--- src/rtl/lsu_pkg.sv ---
// Shared definitions for the load/store unit: width codes, FSM states, fault codes.
package lsu_pkg;

    localparam logic [2:0] F3_B  = 3'b000;
    localparam logic [2:0] F3_H  = 3'b001;
    localparam logic [2:0] F3_W  = 3'b010;
    localparam logic [2:0] F3_BU = 3'b100;
    localparam logic [2:0] F3_HU = 3'b101;

    typedef enum logic [1:0] {
        ST_IDLE = 2'd0,
        ST_RD   = 2'd1,
        ST_WR   = 2'd2,
        ST_DONE = 2'd3
    } lsu_state_e;

    localparam logic [1:0] FLT_NONE  = 2'b00;
    localparam logic [1:0] FLT_MIS   = 2'b01;
    localparam logic [1:0] FLT_RANGE = 2'b10;
    localparam logic [1:0] FLT_ILL   = 2'b11;

    // Access size in bytes from the low two bits of funct3.
    function automatic logic [2:0] f3_size(input logic [1:0] width_code);
        case (width_code)
            2'b00:   f3_size = 3'd1;
            2'b01:   f3_size = 3'd2;
            default: f3_size = 3'd4;
        endcase
    endfunction

endpackage

--- src/rtl/lsu_lane_unit.sv ---
// Byte/halfword lane handling: load extraction with extension and store merge
// into a fetched word. Purely combinational, little-endian lanes.
module lsu_lane_unit
    import lsu_pkg::*;
(
    input  logic [31:0] i_word,
    input  logic [1:0]  i_addr_lo,
    input  logic [2:0]  i_funct3,
    input  logic [31:0] i_store_val,
    output logic [31:0] o_load_val,
    output logic [31:0] o_merged
);

    logic [7:0]  w_byte;
    logic [15:0] w_half;

    always_comb begin
        case (i_addr_lo)
            2'd0:    w_byte = i_word[7:0];
            2'd1:    w_byte = i_word[15:8];
            2'd2:    w_byte = i_word[23:16];
            default: w_byte = i_word[31:24];
        endcase
        w_half = i_addr_lo[1] ? i_word[31:16] : i_word[15:0];

        case (i_funct3)
            F3_B:    o_load_val = {{24{w_byte[7]}}, w_byte};
            F3_BU:   o_load_val = {24'd0, w_byte};
            F3_H:    o_load_val = {{16{w_half[15]}}, w_half};
            F3_HU:   o_load_val = {16'd0, w_half};
            default: o_load_val = i_word;
        endcase

        o_merged = i_word;
        case (i_funct3)
            F3_B:    o_merged[{i_addr_lo, 3'b000} +: 8]   = i_store_val[7:0];
            F3_H:    o_merged[{i_addr_lo[1], 4'b0000} +: 16] = i_store_val[15:0];
            F3_W:    o_merged = i_store_val;
            default: o_merged = i_word;
        endcase
    end

endmodule

--- src/rtl/load_store_unit.sv ---
// Multicycle load/store unit: byte/half/word access over a word-only memory,
// read-modify-write for sub-word stores, faulting of bad requests.
//
// state | meaning
// IDLE  | waiting for req; captures request and fault code
// RD    | memory word addressed; load result or merged store word taken at exit
// WR    | mem_write high for this single cycle
// DONE  | done pulse, fault presented
module load_store_unit
    import lsu_pkg::*;
#(
    parameter int MEM_BYTES = 65536
) (
    input  logic        clk,
    input  logic        rst,
    input  logic        req,
    input  logic        is_store,
    input  logic [2:0]  funct3,
    input  logic [31:0] addr,
    input  logic [31:0] store_data,
    output logic        busy,
    output logic        done,
    output logic [31:0] load_data,
    output logic [1:0]  fault,
    output logic [31:0] mem_adr,
    output logic [31:0] mem_write_data,
    output logic        mem_write,
    input  logic [31:0] mem_read_data
);

    localparam logic [32:0] MEM_LIMIT = 33'(MEM_BYTES);

    lsu_state_e  r_state;
    logic        r_is_store;
    logic [2:0]  r_funct3;
    logic [1:0]  r_addr_lo;
    logic [31:0] r_store_data;
    logic        r_busy;
    logic        r_done;
    logic        r_mem_write;
    logic [31:0] r_load_data;
    logic [1:0]  r_fault;
    logic [31:0] r_mem_adr;
    logic [31:0] r_mem_write_data;

    logic [2:0]  w_size;
    logic [32:0] w_end;
    logic        w_legal;
    logic        w_mis;
    logic [1:0]  w_fault;
    logic [31:0] w_load_val;
    logic [31:0] w_merged;

    always_comb begin
        w_size = f3_size(funct3[1:0]);
        w_end  = {1'b0, addr} + {30'd0, w_size};
        case (funct3)
            F3_B, F3_H, F3_W: w_legal = 1'b1;
            F3_BU, F3_HU:     w_legal = !is_store;
            default:          w_legal = 1'b0;
        endcase
        w_mis = ((funct3 == F3_H || funct3 == F3_HU) && addr[0]) ||
                (funct3 == F3_W && addr[1:0] != 2'b00);
        if (!w_legal)
            w_fault = FLT_ILL;
        else if (w_mis)
            w_fault = FLT_MIS;
        else if (w_end > MEM_LIMIT)
            w_fault = FLT_RANGE;
        else
            w_fault = FLT_NONE;
    end

    lsu_lane_unit u_lane (
        .i_word      (mem_read_data),
        .i_addr_lo   (r_addr_lo),
        .i_funct3    (r_funct3),
        .i_store_val (r_store_data),
        .o_load_val  (w_load_val),
        .o_merged    (w_merged)
    );

    // The merged store word is registered straight into mem_write_data at the
    // end of RD, so it doubles as the read buffer for the write-back.
    always_ff @(posedge clk or posedge rst) begin
        if (rst) begin
            r_state          <= ST_IDLE;
            r_is_store       <= 1'b0;
            r_funct3         <= 3'd0;
            r_addr_lo        <= 2'd0;
            r_store_data     <= 32'd0;
            r_busy           <= 1'b0;
            r_done           <= 1'b0;
            r_mem_write      <= 1'b0;
            r_load_data      <= 32'd0;
            r_fault          <= FLT_NONE;
            r_mem_adr        <= 32'd0;
            r_mem_write_data <= 32'd0;
        end else begin
            r_done      <= 1'b0;
            r_mem_write <= 1'b0;
            case (r_state)
                ST_IDLE: begin
                    if (req) begin
                        r_is_store   <= is_store;
                        r_funct3     <= funct3;
                        r_addr_lo    <= addr[1:0];
                        r_store_data <= store_data;
                        r_mem_adr    <= {addr[31:2], 2'b00};
                        r_fault      <= w_fault;
                        r_busy       <= 1'b1;
                        if (w_fault != FLT_NONE) begin
                            r_state <= ST_DONE;
                            r_done  <= 1'b1;
                        end else if (is_store && funct3 == F3_W) begin
                            r_state          <= ST_WR;
                            r_mem_write      <= 1'b1;
                            r_mem_write_data <= store_data;
                        end else begin
                            r_state <= ST_RD;
                        end
                    end
                end
                ST_RD: begin
                    if (r_is_store) begin
                        r_state          <= ST_WR;
                        r_mem_write      <= 1'b1;
                        r_mem_write_data <= w_merged;
                    end else begin
                        r_state     <= ST_DONE;
                        r_done      <= 1'b1;
                        r_load_data <= w_load_val;
                    end
                end
                ST_WR: begin
                    r_state <= ST_DONE;
                    r_done  <= 1'b1;
                end
                default: begin
                    r_state <= ST_IDLE;
                    r_busy  <= 1'b0;
                end
            endcase
        end
    end

    assign busy           = r_busy;
    assign done           = r_done;
    assign load_data      = r_load_data;
    assign fault          = r_fault;
    assign mem_adr        = r_mem_adr;
    assign mem_write_data = r_mem_write_data;
    assign mem_write      = r_mem_write;

endmodule

--- config.mk ---
export PLATFORM = ihp-sg13g2
export DESIGN_NAME = load_store_unit
export DESIGN_NICKNAME = d
export VERILOG_FILES = /design/src/rtl/lsu_pkg.sv /design/src/rtl/lsu_lane_unit.sv /design/src/rtl/load_store_unit.sv
export SDC_FILE = /design/constraint.sdc
export NUM_CORES = 1
export LEC_CHECK = 0
export BUFFER_PORTS_ARGS = -buffer_cell sg13g2_buf_4
export CAP_MARGIN = 20
export CORE_AREA = 20 20 136 254
export CTS_BUF_LIST = sg13g2_buf_4 sg13g2_buf_8
export DETAILED_ROUTE_END_ITERATION = 10
export DIE_AREA = 0 0 156 274
export PLACE_DENSITY = 0.74
export SETUP_SLACK_MARGIN = 0.1
export SYNTH_ARGS = -nofsm -noshare
export SYNTH_HDL_FRONTEND = slang
export SYNTH_SLANG_ARGS = --single-unit
--- constraint.sdc ---
create_clock -name clk -period 9.1 [get_ports clk]
set_input_delay 1.365 -clock clk [delete_from_list [all_inputs] [get_ports clk]]
set_output_delay 1.365 -clock clk [all_outputs]
set_load 0.02 [all_outputs]
== Yosys cells after proc, flatten, opt, wreduce, memory -nomap -nowiden ==
Index checks and enable logic that the tools add are counted.
Operators by class
  $add $sub $neg: 3
  multiply operators: 0
  divide/modulo/power cells: 0
  order comparisons: 1
  eq/ne operators: 17
  shift-type cells: 4
  multiplexer cells: 32
  bitwise gates (word level): 2
  reductions and logical operators: 21
Operators with widths (number)
  two-way mux 32 bit: 4
  one-hot mux 32 bit (4 select lines): 1
  one-hot mux 32 bit (3 select lines): 1
  bitwise mux 32 bit: 2
  one-hot mux 32 bit (2 select lines): 1
  adder 32 x 3 -> 33 bit: 1
  greater-than comparator 33 x 17 -> 1 bit, second input constant: 1
  variable shift 16 x 7 -> 32 bit, first input constant: 1
  variable shift 8 x 7 -> 32 bit, first input constant: 1
  variable part select 16 x 7 -> 32 bit: 1
  variable part select 8 x 7 -> 32 bit: 1
  one-hot mux 8 bit (3 select lines): 1
  two-way mux 16 bit: 1
  negation 5 -> 7 bit: 2
  equality test 3 bit, second input constant: 4
  two-way mux 2 bit: 6
  two-way mux 1 bit: 9
  inequality test 2 bit, second input constant: 4
  equality test 2 x 1 -> 1 bit, second input constant: 3
  equality test 3 x 1 -> 1 bit, second input constant: 2
  equality test 3 x 2 -> 1 bit, second input constant: 2
  logical NOT 2 bit: 3
  logical NOT 3 bit: 2
  one-hot mux 1 bit (2 select lines): 3
  other kinds (13): 23
Storage, ports and cells
  register bits: 139
  latch bits: 0
  bits in writable memories: 0
  memory bits (read-only): 0
  input bits: 103
  output and inout bits: 101
  word-level logic and storage cells: 92
  memories: 0

== Depth between registers and ports, before layout ==
  depth after elaboration: 11
  depth in mapped cells: 11
  gate-level depth less buffers: 8

== Hierarchy ==
From an unflattened synthesis, not the netlist that was laid out.
Unflattened totals
  cell total of the unflattened synthesis: 759
  area total of the unflattened synthesis: 14139.8 um^2
Modules (own cells, without submodules)
  load_store_unit: instances 1, cells each 511, area each 11588.5 um^2, sequential area each 6809.4 um^2
  lsu_lane_unit: instances 1, cells each 248, area each 2551.3 um^2, sequential area each 0.0 um^2

== Worst setup path after synthesis ==
No wires, ideal clock.
  kind: input to register
  from: input addr[13]
  to: register r_mem_write_data[0], in the netlist mem_write_data[0]
  library setup time: 0.122 ns
  data arrival time: 3.002 ns
  required time: 8.978 ns
  path slack: 5.976 ns
  stages on the path: 10
  cells stage by stage: and4_1 nand4_1 nor4_2 mux2_2 a22oi_1 nand4_1 o21ai_1 buf_8 buf_16 mux2_1
On the way
  word-level cells in the longest chain between the ends: 8
Ends and longest elaborated chain
  start: declaration: RTL line load_store_unit.sv:19  | input logic [31:0] addr,
  adder 32 x 3 -> 33 bit: RTL line load_store_unit.sv:56  | w_end = {1'b0, addr} + {30'd0, w_size};
  greater-than comparator 33 x 17 -> 1 bit: RTL line load_store_unit.sv:68  | else if (w_end > MEM_LIMIT)
  two-way mux 2 bit: RTL line load_store_unit.sv:68
  two-way mux 2 bit: RTL line load_store_unit.sv:66  | else if (w_mis)
  two-way mux 2 bit: RTL line load_store_unit.sv:64  | if (!w_legal)
  nonzero test 2 bit: RTL line load_store_unit.sv:112  | if (w_fault != FLT_NONE) begin
  inequality test 2 bit (no source line)
  AND reduction 5 bit (no source line)
  end signal: assignment: RTL line load_store_unit.sv:118  | r_mem_write_data <= store_data;
  end signal: assignment: RTL line load_store_unit.sv:128  | r_mem_write_data <= w_merged;
  end: declaration: RTL line load_store_unit.sv:44  | logic [31:0] r_mem_write_data;
No other way between the ends.
A chain may end at the register's enable or synchronous reset.

== Worst setup path after layout ==
  from: input addr[13]
  to: register r_mem_write_data[16], in the netlist mem_write_data[16]
Same word-level chain as after synthesis.

==> flow_summary.toml <==
[status]
status = "finished, violations left"
violations = "max-fanout violations"

[final_layout]
fin_nets = 1074
syn2layout_area_growth_pct = 31.36
final_common_cell = "buf_4"
fin_util = 0.6491
final_cell_mix = "buf_4 (201), dfrbpq_1 (139), mux2_1 (119)"
stdcell_area_sq_mm = 0.01731
final_layout_size_suffix_gt1_frac = 0.2694
diodes = 0

[floorplanning]
dieArea_sq_mm = 0.04274
coreArea_sq_mm = 0.02667
rows = 61
start_util = 0.4942
die_x_microns = 156
fp.dieH_microns = 274
num_io_pins = 204
nWellTaps = 0

[pwr]
power_mw = 3.044
p_leak_nw = 732.6
pwr_density_cell_mw_per_mm2 = 175.8
vdd_drop_max_uv = 3595

[sta]
drv_fanout = 1
fin_hold_ws_ns = 0.2849
min_period_ns = 3.918
timing.setup.tns_ns = 0
tightest_slew_ns = 0.7571
hold_viol_final = 0
fin_skew_ns = 0.005467
timing.final.crit_share = 0.4305
relSlewSlack = 0.6980
report.final.slew_viol_count = 0
rsz0062_at_grt = "no"
max_freq_mhz = 255.3
setup_violations = 0

[worst_setup_path]
critical_path.max_stage_delay_ns = 0.32
crit_path_max_fanout = 8
crit_arrival_ns = 4.10
crit_type = "in -> reg"
endpoint_kind = "flop"
cp_common_cell = "buf_1"
critPathLaunchType = "input port"
path_buf_inv = 5
slowest_stage = "nand4_1"
crit_required_ns = 9.28
cp_cell_sequence = "buf_4 -> and4_1 -> nand4_1 -> nor4_2 -> mux2_2 -> a22oi_1 -> nand4_1 -> o21ai_1 -> buf_1 -> buf_1 -> buf_1 -> buf_1 -> mux2_1"
crit_family = "simple AND/OR/NAND/NOR gates"

[yosys]
syn_area_per_cell_sq_um = 18.88
synthesis.area_sq_mm = 0.01318
netlist_instances = 698
yosysUniqueCellTypes = 35
ys_seq_area_frac = 0.5167
ys_ff_latch = 139
yosysWarnings = 1

[clock_tree]
cts_tree = "built"
cts_buffers = 49
ctsRootBufferMaster = "buf_8"
postCtsResizedCells = 0
htree_levels = 5
clock_latency_ns = 0.30
hold_buffers = 0
cts.sinks = 139
postCtsSetupBuffers = 0
path_clk_slew_ns = 0.03
max-clock-path-buffers = 3

[drt]
metal2_length_mm = 16.80
num_vias = 6541
wl_mm = 33.91
via_per_inst = 6.674
drtIter0Drc = 416
ant_nets = 0
dr.pass1.iters = 5
metal4_length_mm = 2.831
drcViolationCount = 0
wl_per_cell_microns = 34.61
route.metal3.wl_mm = 14.28

[placed_design]
numPortBuffers = 201
hpwl_mm = 28.01
placed_area_sq_mm = 0.01610
gp_congestion = 0.5965

[global_routing]
track_usage = 0.1062
antenna_found_initial = 0
overflow = 0
grt_pass1_wl_mm = 49.87
grt_pass1_vias = 6623
grt_start_max_net_pins = 17

[flow_run]
cap_violations = 0

[min_path]
hold_path_class = "reg -> reg"
[cell usage after synthesis]
| master | n | share of area |
|---|---|---|
| nand3b_1 | 1 | 0.00096 |
| tielo | 1 | 0.00055 |
| buf_8 | 2 | 0.0036 |
| nand2b_1 | 13 | 0.0089 |
| dfrbpq_1 | 139 | 0.52 |
| nor2b_1 | 12 | 0.0083 |
| or4_2 | 2 | 0.0025 |
| a21o_1 | 16 | 0.015 |
| nor4_1 | 1 | 0.00083 |
| mux2_2 | 6 | 0.0091 |
| nor4_2 | 3 | 0.0050 |
| and4_1 | 3 | 0.0033 |
| nand3_1 | 9 | 0.0062 |
| nor2_1 | 30 | 0.017 |
| a22oi_1 | 67 | 0.055 |
| mux2_1 | 119 | 0.16 |
| nor3_1 | 7 | 0.0048 |
| inv_1 | 49 | 0.020 |
| a21oi_1 | 28 | 0.019 |
| and4_2 | 2 | 0.0025 |
| buf_1 | 45 | 0.025 |
| mux4_1 | 1 | 0.0029 |
| buf_16 | 3 | 0.010 |
| or2_1 | 4 | 0.0028 |
| a221oi_1 | 17 | 0.019 |
| o21ai_1 | 35 | 0.024 |
| or3_2 | 1 | 0.0011 |
| and2_1 | 7 | 0.0048 |
| nand4_1 | 4 | 0.0033 |
| buf_2 | 3 | 0.0021 |
| nand2_1 | 59 | 0.032 |
| xnor2_1 | 2 | 0.0022 |
| and3_1 | 5 | 0.0048 |
| or3_1 | 1 | 0.00096 |
| xor2_1 | 1 | 0.0011 |
[sequential cells by signal (all words and copies together) (netlist names)]
signal          cells
busy                1
r_addr_lo           2
mem_write_data     32
r_store_data       32
load_data          32
mem_adr            30
r_state             2
fault               2
r_funct3            3
mem_write           1
done                1
r_is_store          1
[cells by family (layout without fill, tap and decap cells)]
logic type / count (synthesis) / in the layout / share of synthesized area
AOI/OAI and AO/OA: 163 / 163 / 0.1327
other: 1 / 2 / 0.0005507
buffers and inverters: 102 / 383 / 0.06099
DFF: 139 / 139 / 0.5167
xor gates and xnor gates: 3 / 3 / 0.003304
muxes: 126 / 126 / 0.1758
and+or+nand+nor: 164 / 164 / 0.1100
[power breakdown]
group	switching, mW	internal (mW)	total, mW
combinational	0.524	0.531	1.05
sequential	0.146	1.25	1.39
clock	0.198	0.397	0.595
total	0.868	2.18	3.04
[area by class of cell]
cell class	instances	area, sq um
multi-input combinational	456	5561
sequential	139	6809
clock inverter	11	59.88
fill	1273	9359
clock buffer	49	1156
timing repair buffer	274	3447
tie	2	14.52
inverter	49	266.7
[metal layers]
metal   share of wire  GRT usage  up-vias
Metal5              0          0        -
Metal2           0.50     0.2692     3057
Metal4          0.083    0.01621        0
Metal3           0.42     0.1532      326
Metal1              -          -     3158
[tightest hold or removal path, cell delays in order, from the launching register on]
cell	delay, ns
dfrbpq_1	0.18
nand2_1	0.04
o21ai_1	0.04
[metrics by stage]
stage / std cells / worst slack [ns]
floorplan: 699 / 5.155
global placement: 920 / 4.968
detailed placement: 920 / 4.841
CTS: 980 / 5.176
global route: 980 / 4.946
finish: 980 / 5.182
[worst paths after layout]
check,to,slack [ns],depth (start not counted),start
hold reg to reg,load_data[6],0.28,2,load_data[6]
setup / recovery,mem_write_data[16],5.18,13,addr[13]
min in group asynchronous,mem_adr[4],1.32,2,rst
max in group asynchronous,load_data[4],6.30,8,rst
setup reg to reg,mem_write_data[16],6.95,9,r_state[0]
hold / removal,load_data[6],0.28,2,load_data[6]
Note: power is estimated with default switching activity, not from simulation.
